`src/rtl/imm_extend_pipe.sv`:
```
// rtl/imm_extend_pipe.sv - handshaked immediate/offset sign/zero extension with optional fixed left shift
// Registered output plus one-entry skid buffer; in_ready depends only on skid occupancy.
module imm_extend_pipe #(
  parameter int IN_W  = 3,
  parameter int OUT_W = 8,
  parameter int SHAMT = 1
) (
  input  logic             clk,
  input  logic             rst,
  input  logic             in_valid,
  output logic             in_ready,
  input  logic [IN_W-1:0]  in_offset,
  input  logic [1:0]       in_mode,
  output logic             out_valid,
  input  logic             out_ready,
  output logic [OUT_W-1:0] out_val,
  output logic             out_trunc,
  output logic [15:0]      xfer_count
);

  // Full-precision width: an OUT_W-bit extended value shifted left by SHAMT never overflows W bits.
  localparam int W = OUT_W + SHAMT;
  localparam logic [W-1:0] HI_MASK = ~((W'(1) << IN_W) - W'(1));

  logic             mode_zero;
  logic             mode_shift;
  logic [W-1:0]     ext_w;
  logic [W-1:0]     full_w;
  logic [OUT_W-1:0] new_val;
  logic             new_trunc;

  logic             or_valid;
  logic [OUT_W-1:0] or_val;
  logic             or_trunc;
  logic             sk_full;
  logic [OUT_W-1:0] sk_val;
  logic             sk_trunc;
  logic [15:0]      cnt;

  logic accept;
  logic drain;

  assign mode_zero  = in_mode[0];
  assign mode_shift = in_mode[1];

  always_comb begin
    ext_w = W'(in_offset);
    if (!mode_zero && in_offset[IN_W-1]) begin
      ext_w = ext_w | HI_MASK;
    end
    full_w = ext_w << SHAMT;
    new_val = mode_shift ? full_w[OUT_W-1:0] : ext_w[OUT_W-1:0];
    // Bits above OUT_W-1 must be zero (unsigned) or copies of the result's sign bit (signed).
    new_trunc = 1'b0;
    for (int i = OUT_W; i < W; i++) begin
      if (mode_zero) begin
        new_trunc = new_trunc | full_w[i];
      end else begin
        new_trunc = new_trunc | (full_w[i] ^ full_w[OUT_W-1]);
      end
    end
    if (!mode_shift) begin
      new_trunc = 1'b0;
    end
  end

  assign accept = in_valid && !sk_full;
  assign drain  = or_valid && out_ready;

  always_ff @(posedge clk or posedge rst) begin
    if (rst) begin
      or_valid <= 1'b0;
      or_val   <= '0;
      or_trunc <= 1'b0;
      sk_full  <= 1'b0;
      sk_val   <= '0;
      sk_trunc <= 1'b0;
      cnt      <= 16'd0;
    end else begin
      if (drain) begin
        cnt <= cnt + 16'd1;
        if (sk_full) begin
          // accept is impossible here since in_ready was low
          or_val   <= sk_val;
          or_trunc <= sk_trunc;
          sk_full  <= 1'b0;
        end else if (accept) begin
          or_val   <= new_val;
          or_trunc <= new_trunc;
        end else begin
          or_valid <= 1'b0;
        end
      end else if (accept) begin
        if (!or_valid) begin
          or_valid <= 1'b1;
          or_val   <= new_val;
          or_trunc <= new_trunc;
        end else begin
          sk_full  <= 1'b1;
          sk_val   <= new_val;
          sk_trunc <= new_trunc;
        end
      end
    end
  end

  assign in_ready   = !sk_full;
  assign out_valid  = or_valid;
  assign out_val    = or_val;
  assign out_trunc  = or_trunc;
  assign xfer_count = cnt;

endmodule

```
`config.mk`:
```
export PLATFORM = ihp-sg13g2
export DESIGN_NAME = imm_extend_pipe
export DESIGN_NICKNAME = d
export VERILOG_FILES = /design/src/rtl/imm_extend_pipe.sv
export SDC_FILE = /design/constraint.sdc
export NUM_CORES = 1
export LEC_CHECK = 0
export ABC_AREA = 1
export BUFFER_PORTS_ARGS = -buffer_cell sg13g2_buf_1
export CELL_PAD_IN_SITES_DETAIL_PLACEMENT = 0
export CELL_PAD_IN_SITES_GLOBAL_PLACEMENT = 1
export CORE_MARGIN = 24
export CORE_UTILIZATION = 43
export CTS_BUF_LIST = sg13g2_buf_2 sg13g2_buf_4 sg13g2_buf_8
export CTS_CLUSTER_DIAMETER = 40
export CTS_CLUSTER_SIZE = 4
export DETAILED_ROUTE_END_ITERATION = 12
export PLACE_DENSITY = 0.83
export SETUP_SLACK_MARGIN = 0.1
export SKIP_LAST_GASP = 1
export SYNTH_ARGS = -nofsm -noshare
export SYNTH_HDL_FRONTEND = slang
export SYNTH_SLANG_ARGS = --single-unit
export TNS_END_PERCENT = 10
```
`constraint.sdc`:
```
create_clock -name clk -period 1.23 [get_ports clk]
set_input_delay 0.123 -clock clk [delete_from_list [all_inputs] [get_ports clk]]
set_output_delay 0.123 -clock clk [all_outputs]
set_load 0.05 [all_outputs]
```
==> impl_summary.log, run 1 <==
[metrics] outcome: complete, no violations
[metrics] Placed Cells incl. Taps: 176
[metrics] post-synthesis sequential area ratio: 58.6%
[metrics] start-to-end type of the worst setup path: reg -> reg
[metrics] pre-CTS setup slack: 0.0916 ns
[metrics] total of buffers placed on input and output ports: 35
[metrics] DR DRC count: 0
[metrics] time the worst path needs with I/O delays and setup: 1.11 ns
[metrics] # diodes: 0
[metrics] Finished Core Util: 55.2%
[metrics] Critical Path End Type: flip-flop
[metrics] simple-gate area share of the yosys netlist: 19.1%
[metrics] Synthesis Warnings: 1
[metrics] layout filler cell count: 305
[metrics] Cells after Synth: 136
[metrics] Clock Tree Root: sg13g2_buf_4
[metrics] largest net degree at the start of global routing: 9
[metrics] # Max-Cap Violations: 0
[metrics] total global-route track usage: 4.24%
[metrics] cts bufs inserted: 9
[metrics] dominant combinational cell family by area after synthesis: simple AND/OR/NAND/NOR gates
[metrics] via count of the first global-routing pass: 1133
[metrics] net count of the mapped netlist: 145
[metrics] Setup TNS Final: 0 ns
[metrics] end of the worst register-to-register path: xfer_count[15]
[metrics] leakage power: 163 nW
[metrics] number of storage elements in the synthesis netlist: 29
[metrics] most common cell type on the critical path: sg13g2_nor3_2
[metrics] number of slew-limit violations in the final report: 0
[metrics] number of optimization iterations in the first detailed-route pass: 5
[metrics] slew at the pin closest to its max-slew limit: 0.342 ns
[metrics] cell area after placement: 2730 um2
[metrics] GRT Residual Overflow: 0
[metrics] Core Region: 5380 um2
[metrics] Final HPWL DP: 3.52 mm
[metrics] max-fanout violation count: 0
[metrics] clock skew: 0.00633 ns
[metrics] startpoint class of the critical path: flip-flop
[metrics] number of DRC violations after detailed-routing iteration 0: 43
[metrics] WHS Endpoint: sk_val[6]
[metrics] reg-to-reg slack, setup: 0.12 ns
[metrics] synthesis-to-layout area growth: 22.4%
[metrics] number of antenna violations at the first check in global routing: 0
[metrics] maximum fanout count along the critical path: 4
[metrics] post-synthesis cell area: 2430 um2
[metrics] fraction of synthesized cell area in xor and xnor cells: 8.38%
[metrics] Worst-path clk slew: 0.04 ns
[metrics] number of tap instances: 0
[metrics] boundary pin count: 36
[metrics] gate family responsible for the most delay along the worst path: simple AND/OR/NAND/NOR gates
[metrics] source of the worst register-to-register timing path: xfer_count[0]
[metrics] clock tree from TritonCTS: done
[metrics] delay of the slowest critical-path stage: 0.21 ns
[metrics] Pwr per Cell Area: 1110 nW/um2
[metrics] post-detailed-route wirelength per cell: 21.4 um
[metrics] number of failing hold endpoints at the final stage: 0
[metrics] number of H-tree levels: 3
[metrics] Syn Area/Cell: 17.8 um2
[metrics] overall die area: 15200 um2
[metrics] Post-layout nets: 204
[metrics] Worst Min Path Start: in_offset[2]
[metrics] total Metal3 wirelength after detailed routing: 1.89 mm
[metrics] final setup violation count: 0
[metrics] buffer levels on the longest clock path: 2
[metrics] wire length of the first global-routing pass: 7.16 mm
[metrics] final cell area excluding filler cells: 2970 um2
[metrics] Detail Route Metal4 WL: 21 um
[metrics] number of standard-cell rows in the floorplan: 19
[metrics] initial core utilization: 45.1%
[metrics] fraction of the mapped netlist area in compound gates: 7.70%
[metrics] wl on Metal2: 2.37 mm
[metrics] worst reg-to-reg path cell count: 8
[metrics] ordered list of cells on the worst path: nand2_2, nor2_2, nand4_1, nor3_2, nand3_1, nor3_2, nor2b_1, nor2_1
[metrics] Final Wtd Congestion: 0.522
[metrics] number of vias in the routed layout: 1045
[metrics] required time at the endpoint of the critical path: 1.32 ns
[metrics] smallest setup slack after layout: 0.119 ns
[metrics] later-pin clock latency in the skew report: 0.22 ns
[metrics] proportion of synthesized area in mux cells: 1.50%
[metrics] leading register cell type out of synthesis: sg13g2_dfrbpq_1
[metrics] hold buffers post-CTS: 0
[metrics] post-synth cell types: 20
[metrics] worst path buffer plus inverter count: 0
[metrics] fraction of layout cells with a size suffix above 1: 14.0%
[metrics] data arrival time of the worst path: 1.20 ns
[metrics] drt total wl: 4.29 mm
[metrics] Antenna Violating Nets Remaining: 0
[metrics] Max Clock Freq: 0.900 GHz
[metrics] WHS Path Cells: 3
[metrics] number of sinks on the clock net: 29
[metrics] period utilisation layout: 90.3%
[metrics] RSZ-0062 raised after global routing: true
[metrics] Via-to-Cell Ratio: 5.23
[metrics] Rel. slew slack: 86.3%
[metrics] Chip Height: 123 um
[metrics] Die W: 123 um
[metrics] Worst VDD drop: 5.05 mV
[metrics] slowest stage cell, crit path: sg13g2_dfrbpq_2
[metrics] post-route insts no fill: 200
[metrics] Hold Crit Class: in -> reg
## sequential cells by signal, indices dropped and copies added, names as in the netlist
register,count
out_trunc,1
out_val,5
sk_full,1
out_valid,1
xfer_count,16
sk_val,5
## kinds of logic after synthesis
family          after synthesis
compound gates               20
xor+xnor                     14
buf+inv                      20
flops                        29
mux                           2
simple gates                 51
## area by class of cell
class	instances	area, um2	share of cell area, %
timing repair buffer	52	379	12.8
multi-input combinational	87	893	30.1
clock buffer	13	167	5.62
inverter	16	87.1	2.93
sequential	29	1430	48.1
clock inverter	3	16.3	0.550
## layer usage
metal	up-vias	share of wire [%]	global-route usage (%)
Metal1	590	-	-
Metal2	448	55	10.5
Metal3	7	44	6.87
Metal4	0	0.49	0
Metal5	-	0	0
## cells in the mapped netlist, types with 4 or more instances
cell	number	area, um2
sg13g2_nor2_1	15	109
sg13g2_nor2b_1	4	36.3
sg13g2_xnor2_1	11	160
sg13g2_nand3_1	5	45.4
sg13g2_nand2_1	10	72.6
sg13g2_o21ai_1	10	90.7
sg13g2_inv_1	16	87.1
sg13g2_nor3_2	4	65.3
sg13g2_dfrbpq_1	29	1420
sg13g2_a21oi_1	8	72.6
sg13g2_buf_1	4	29.0
sg13g2_nand4_1	4	43.5
## worst max-delay path by stage
| stage | start | to | slack, ns | cells past startpoint |
|---|---|---|---|---|
| floorplan | xfer_count[4] | xfer_count[12] | 0.1 | 6 |
| global placement | xfer_count[0] | xfer_count[15] | 0.17 | 8 |
| detailed placement | xfer_count[0] | xfer_count[15] | 0.09 | 8 |
| CTS | xfer_count[0] | xfer_count[12] | 0.12 | 6 |
| global route | xfer_count[0] | xfer_count[15] | 0.03 | 8 |
| finish | xfer_count[0] | xfer_count[15] | 0.12 | 8 |
## worst min-delay path, cell delays in order
cell            delay (ns)
sg13g2_buf_1          0.07
sg13g2_nand2_1        0.06
sg13g2_a21oi_1        0.05
## per-stage QoR
step / hold slack, ns / total power [mW]
floorplan: 0.229 / 2.48
global placement: 0.268 / 2.71
detailed placement: 0.270 / 2.73
CTS: 0.108 / 3.31
global route: 0.116 / 3.48
finish: 0.118 / 3.30
## placed cells by master, fill, tap and decap left out, drive strengths merged
cell,n
a21o,1
dfrbpq,29
a21oi,8
nand2,13
nor2,17
inv,19
nand2b,3
xnor2,11
xor2,3
mux2,2
nor2b,4
nand4,4
o21ai,10
a22oi,1
buf,65
nand3,5
nor3,5
## where the power goes
| group | internal (mW) | switching [mW] | total [mW] |
|---|---|---|---|
| Sequential | 1.64 | 0.136 | 1.77 |
| Combinational | 0.270 | 0.682 | 0.952 |
| Clock | 0.336 | 0.233 | 0.569 |
## timing repair
| action | 4_1_cts | 5_1_grt |
|---|---|---|
| endpoints found under the setup margin | 1 | 10 |
| pin swaps | 0 | 1 |
| setup buffers | 1 | 7 |
| resized for setup | 0 | 1 |
| gates cloned | 0 | 0 |
No activity file was read; power rests on OpenSTA's default activity.
==> inputs of run 2 (changes only) <==
Settings changed: HOLD_SLACK_MARGIN from default to 0.12, MAX_ROUTING_LAYER from default to Metal4.
Clock period 1.23 ns to 1.2 ns, I/O delays scaled along.
==> impl_summary.log, run 2 (synthesized netlist as in run 1, its figures left out) <==
[metrics] number of tap instances: 0 (unchanged)
[metrics] final setup violation count: 0 (unchanged)
[metrics] initial core utilization: 45.1% (unchanged)
[metrics] Post-layout nets: 208 (+2.0%)
[metrics] number of flip-flops under the largest register name: 16 (unchanged)
[metrics] later-pin clock latency in the skew report: 0.22 ns (about the same)
[metrics] Die W: 123 um (unchanged)
[metrics] outcome: complete, no violations
[metrics] number of vias in the routed layout: 1111 (+6.3%)
[metrics] via count of the first global-routing pass: 1142 (+0.79%)
[metrics] wire length of the first global-routing pass: 7.26 mm (+1.5%)
[metrics] cts bufs inserted: 9 (unchanged)
[metrics] Worst VDD drop: 5.83 mV (+15%)
[metrics] number of slew-limit violations in the final report: 0 (unchanged)
[metrics] number of standard-cell rows in the floorplan: 19 (unchanged)
[metrics] total of buffers placed on input and output ports: 35 (unchanged)
[metrics] WHS: 0.127 ns (+0.00898 ns)
[metrics] pre-CTS setup slack: 0.0638 ns (-0.0277 ns)
[metrics] total global-route track usage: 6.12% (+1.9 points)
[metrics] number of optimization iterations in the first detailed-route pass: 4 (-1)
[metrics] buffer levels on the longest clock path: 2 (unchanged)
[metrics] Chip Height: 123 um (unchanged)
[metrics] number of DRC violations after detailed-routing iteration 0: 53 (+23%)
[metrics] start-to-end type of the worst setup path: reg -> reg
[metrics] post-layout total power: 3.43 mW (+4.0%)
[metrics] largest net degree at the start of global routing: 9 (unchanged)
[metrics] smallest setup slack after layout: 0.0456 ns (-0.0733 ns)
[metrics] slew at the pin closest to its max-slew limit: 0.342 ns (-0.000522 ns)
[metrics] Hold Crit Class: in -> reg
[metrics] Final HPWL DP: 3.61 mm (+2.6%)
[metrics] GRT Residual Overflow: 0 (unchanged)
[metrics] Final Wtd Congestion: 0.635 (+22%)
[metrics] cells resized by post-CTS repair: 0 (unchanged)
[metrics] leakage power: 160 nW (-2.3%)
[metrics] clock tree from TritonCTS: done
[metrics] # diodes: 0 (unchanged)
[metrics] DR DRC count: 0 (unchanged)
[metrics] number of H-tree levels: 3 (unchanged)
[metrics] Pwr per Cell Area: 1140 nW/um2 (+2.4%)
[metrics] clock skew: 0.00524 ns (-0.00109 ns)
[metrics] post-detailed-route wirelength per cell: 23.3 um (+8.8%)
[metrics] maximum fanout count along the critical path: 4 (unchanged)
[metrics] Clock Tree Root: sg13g2_buf_4
[metrics] time the worst path needs with I/O delays and setup: 1.15 ns (+0.0433 ns)
[metrics] Core Region: 5380 um2 (unchanged)
[metrics] startpoint class of the critical path: flip-flop
[metrics] post-route insts no fill: 204 (+2.0%)
[metrics] fraction of layout cells with a size suffix above 1: 14.2% (+0.22 points)
[metrics] RSZ-0062 raised after global routing: true
[metrics] period utilisation layout: 96.2% (+5.9 points)
[metrics] overall die area: 15200 um2 (unchanged)
[metrics] number of sinks on the clock net: 29 (unchanged)
[metrics] data arrival time of the worst path: 1.25 ns (+0.05 ns)
[metrics] required time at the endpoint of the critical path: 1.29 ns (-0.03 ns)
[metrics] Placed Cells incl. Taps: 176 (unchanged)
[metrics] synthesis-to-layout area growth: 24.4%
[metrics] layout filler cell count: 312 (+2.3%)
[metrics] highest-count cells in the layout ignoring fill and taps: sg13g2_buf_1 (53), sg13g2_dfrbpq_1 (23), sg13g2_inv_1 (19)
[metrics] boundary pin count: 36 (unchanged)
[metrics] number of antenna violations at the first check in global routing: 0 (unchanged)
[metrics] max-fanout violation count: 0 (unchanged)
[metrics] Critical Path End Type: flip-flop
[metrics] most common cell after layout, fill and taps aside: sg13g2_buf_1
[metrics] # Max-Cap Violations: 0 (unchanged)
[metrics] Via-to-Cell Ratio: 5.45 (+4.2%)
[metrics] drt total wl: 4.76 mm (+11%)
[metrics] number of failing hold endpoints at the final stage: 0 (unchanged)
[metrics] Rel. slew slack: 86.4% (about the same)
[metrics] Antenna Violating Nets Remaining: 0 (unchanged)
[metrics] Max Clock Freq: 0.866 GHz (-3.8%)
[metrics] Worst-path clk slew: 0.04 ns (about the same)
[run 2: cell count changes in the layout (fill, tap and decap cells not counted)]
cell | previous run | this run
sg13g2_buf_1 | 51 | 53
sg13g2_dfrbpq_1 | 25 | 23
sg13g2_dfrbpq_2 | 4 | 6
sg13g2_dlygate4sd3_1 | 0 | 2
sg13g2_nor2_1 | 14 | 15
sg13g2_nor2_2 | 3 | 2
[run 2: power by group]
group          switching (mW)  internal (mW)
combinational           0.733          0.288
clock                   0.241          0.344
sequential              0.135           1.69
[run 2: final cells by class]
type / instances / area [um2] / area share [%]
Sequential cell: 29 / 1430 / 47.4
Clock buffer: 13 / 167 / 5.53
Inverter: 16 / 87.1 / 2.89
Timing Repair Buffer: 56 / 426 / 14.1
Clock inverter: 3 / 16.3 / 0.541
Multi-Input combinational cell: 87 / 889 / 29.5
[run 2: through the flow]
step / setup TNS (ns) / utilization (%) / instance area, um2
6_report: 0 / 56.1 / 3020
2_1_floorplan: 0 / - / 2440
5_1_grt: -0.245 / 56.1 / 3020
4_1_cts: 0 / 54.6 / 2940
3_5_place_dp: 0 / 50.7 / 2730
3_3_place_gp: 0 / 50.7 / 2730
[run 2: timing repair]
item | 4_1_cts | 5_1_grt
hold buffers | 1 | 1
endpoints found under the hold margin | 1 | 1
pin swaps | 0 | 4
setup buffers | 1 | 9
endpoints found under the setup margin | 1 | 11
[run 2: worst paths after layout]
kind | from | endpoint | slack, ns | cells past startpoint
setup / recovery | xfer_count[1] | xfer_count[14] | 0.05 | 8
hold / removal | in_mode[0] | sk_val[6] | 0.13 | 4
setup reg to reg | xfer_count[1] | xfer_count[14] | 0.05 | 8
hold reg to reg | out_trunc | out_trunc | 0.28 | 1
max in group asynchronous | rst | xfer_count[10] | 0.71 | 3
min in group asynchronous | rst | out_trunc | 0.20 | 2
[run 2: critical path: stages, from the launching register on]
cell and delay, ns:
sg13g2_dfrbpq_2 0.21, sg13g2_nand2_2 0.07, sg13g2_nor2_2 0.07, sg13g2_nand4_1 0.15, sg13g2_nor3_2 0.15, sg13g2_nand3_1 0.13
sg13g2_nor3_2 0.12, sg13g2_buf_1 0.10, sg13g2_a21oi_1 0.04
[run 2: layer usage]
metal,global-route usage [%],up-vias,routed length (um)
Metal1,-,594,-
Metal2,11.3,496,2720
Metal3,6.82,21,1940
Metal4,0,0,100
Metal5,-,-,0
==> inputs of run 3 (changes only) <==
Settings changed: RECOVER_POWER from default to 100.
==> impl_summary.log, run 3 (synthesized netlist as in run 1, its figures left out) <==
[metrics] outcome: complete, no violations
[metrics] total Metal3 wirelength after detailed routing: 1.94 mm (about the same)
[metrics] overall die area: 15200 um2 (unchanged)
[metrics] cts bufs inserted: 9 (unchanged)
[metrics] Final Wtd Congestion: 0.635 (unchanged)
[metrics] maximum fanout count along the critical path: 4 (unchanged)
[metrics] leakage power: 160 nW (+0.19%)
[metrics] Detail Route Metal4 WL: 63 um (-37%)
[metrics] Antenna Violating Nets Remaining: 0 (unchanged)
[metrics] gate family responsible for the most delay along the worst path: simple AND/OR/NAND/NOR gates
[metrics] RSZ-0062 raised after global routing: true
[metrics] Max Clock Freq: 0.866 GHz (about the same)
[metrics] Worst VDD drop: 5.84 mV (about the same)
[metrics] start-to-end type of the worst setup path: reg -> reg
[metrics] final cell area excluding filler cells: 3010 um2 (-0.12%)
[metrics] Hold Crit Class: in -> reg
[metrics] time the worst path needs with I/O delays and setup: 1.15 ns (+0.000193 ns)
[metrics] total global-route track usage: 6.12% (unchanged)
[metrics] # Max-Cap Violations: 0 (unchanged)
[metrics] number of flip-flops under the largest register name: 16 (unchanged)
[metrics] clock skew: 0.00524 ns (-0.000000140 ns)
[metrics] buffer levels on the longest clock path: 2 (unchanged)
[metrics] highest-count cells in the layout ignoring fill and taps: sg13g2_buf_1 (53), sg13g2_dfrbpq_1 (23), sg13g2_inv_1 (19)
[metrics] Rel. slew slack: 86.4% (about the same)
[metrics] WHS Path Cells: 4 (unchanged)
[metrics] slowest stage cell, crit path: sg13g2_dfrbpq_2
[metrics] max-fanout violation count: 0 (unchanged)
[metrics] # diodes: 0 (unchanged)
[metrics] worst path buffer plus inverter count: 1 (unchanged)
[metrics] Clock Tree Root: sg13g2_buf_4
[metrics] required time at the endpoint of the critical path: 1.29 ns (about the same)
[metrics] Critical Path End Type: flip-flop
[metrics] final setup violation count: 0 (unchanged)
[metrics] Setup TNS Final: 0 ns (unchanged)
[metrics] fraction of layout cells with a size suffix above 1: 13.7% (-0.49 points)
[metrics] slew at the pin closest to its max-slew limit: 0.342 ns (+0.000417 ns)
[metrics] later-pin clock latency in the skew report: 0.22 ns (about the same)
[metrics] most common cell type on the critical path: sg13g2_nor3_2
[metrics] period utilisation layout: 96.2% (about the same)
[metrics] cells resized by post-CTS repair: 0 (unchanged)
[metrics] number of H-tree levels: 3 (unchanged)
[metrics] Post-layout nets: 208 (unchanged)
[metrics] number of tap instances: 0 (unchanged)
[metrics] Finished Core Util: 56.0% (-0.067 points)
[metrics] Die W: 123 um (unchanged)
[metrics] largest net degree at the start of global routing: 9 (unchanged)
[metrics] synthesis-to-layout area growth: 24.2%
[metrics] ordered list of cells on the worst path: nand2_2, nor2_2, nand4_1, nor3_2, nand3_1, nor3_2, buf_1, a21oi_1
[metrics] delay of the slowest critical-path stage: 0.21 ns (about the same)
[metrics] Final HPWL DP: 3.61 mm (unchanged)
[metrics] number of sinks on the clock net: 29 (unchanged)
[metrics] Core Region: 5380 um2 (unchanged)
[metrics] number of vias in the routed layout: 1105 (-0.54%)
[metrics] Levels on crit path: 8 (unchanged)
[metrics] data arrival time of the worst path: 1.25 ns (about the same)
[metrics] DR DRC count: 0 (unchanged)
[metrics] Worst-path clk slew: 0.04 ns (about the same)
[metrics] post-detailed-route wirelength per cell: 23.3 um (about the same)
[metrics] Pwr per Cell Area: 1140 nW/um2 (about the same)
[metrics] clock tree from TritonCTS: done
[metrics] number of standard-cell rows in the floorplan: 19 (unchanged)
[metrics] number of optimization iterations in the first detailed-route pass: 4 (unchanged)
[metrics] via count of the first global-routing pass: 1142 (unchanged)
[metrics] WHS: 0.127 ns (+0.0000250 ns)
[metrics] number of slew-limit violations in the final report: 0 (unchanged)
[metrics] GRT Residual Overflow: 0 (unchanged)
[metrics] worst reg-to-reg path cell count: 8 (unchanged)
[metrics] drt total wl: 4.76 mm (about the same)
[metrics] cell area after placement: 2730 um2 (unchanged)
[metrics] startpoint class of the critical path: flip-flop
[metrics] wire length of the first global-routing pass: 7.26 mm (unchanged)
[metrics] wl on Metal2: 2.75 mm (+1.4%)
[metrics] total of buffers placed on input and output ports: 35 (unchanged)
[metrics] number of failing hold endpoints at the final stage: 0 (unchanged)
[metrics] boundary pin count: 36 (unchanged)
[metrics] number of antenna violations at the first check in global routing: 0 (unchanged)
[metrics] initial core utilization: 45.1% (unchanged)
[metrics] Chip Height: 123 um (unchanged)
[metrics] most common cell after layout, fill and taps aside: sg13g2_buf_1
[metrics] Via-to-Cell Ratio: 5.42 (-0.54%)
[metrics] number of DRC violations after detailed-routing iteration 0: 53 (unchanged)
run 3: cell count changes in the layout (fill, tap and decap cells not counted):
cell            delta
sg13g2_nand2_2     -1
sg13g2_nand2_1     +1
run 3: path summary, 6_finish.rpt:
path / endpoint / slack, ns / startpoint
worst min-delay path: sk_val[6] / 0.13 / in_mode[0]
worst max-delay path: xfer_count[14] / 0.05 / xfer_count[1]
min in group asynchronous: out_trunc / 0.20 / rst
worst max register to register: xfer_count[14] / 0.05 / xfer_count[1]
max in group asynchronous: out_val[6] / 0.70 / rst
worst min register to register: out_trunc / 0.28 / out_trunc
run 3: report_power, final:
| group | internal (mW) | switching [mW] |
|---|---|---|
| Clock | 0.344 | 0.241 |
| Combinational | 0.287 | 0.733 |
| Sequential | 1.69 | 0.134 |
| Total | 2.32 | 1.11 |
run 3: area by class of cell:
cell class	instances	area, um2
Fill cell	312	2360
Sequential cell	29	1430
Multi-Input combinational cell	87	885
Timing Repair Buffer	56	426
Clock buffer	13	167
Inverter	16	87.1
Clock inverter	3	16.3
run 3: layer usage:
metal	GRT usage, %	part of all wire (%)	up-vias
Metal2	11.3	58	494
Metal1	-	-	594
Metal4	0	1.3	0
Metal5	-	0	-
Metal3	6.82	41	17
run 3: through the flow:
stage | worst slack [ns] | power [mW] | cells
after global placement | 0.144 | 2.78 | 176
after global routing | -0.0541 | 3.60 | 204
final | 0.0454 | 3.42 | 204
after floorplan | 0.0941 | 2.55 | 136
after CTS | 0.104 | 3.41 | 194
after detailed placement | 0.0638 | 2.82 | 176
run 3: worst register-to-register path, stage by stage, from the launching register on:
cell and delay [ns]:
sg13g2_dfrbpq_2 0.21, sg13g2_nand2_2 0.07, sg13g2_nor2_2 0.07, sg13g2_nand4_1 0.15
sg13g2_nor3_2 0.15, sg13g2_nand3_1 0.13, sg13g2_nor3_2 0.12, sg13g2_buf_1 0.10
sg13g2_a21oi_1 0.04
run 3: repair_timing:
action	CTS	global route
pin swaps	0	4
hold buffers	1	1
setup endpoints to repair	1	11
gates cloned	0	0
setup buffers	1	9
hold endpoints to repair	1	1
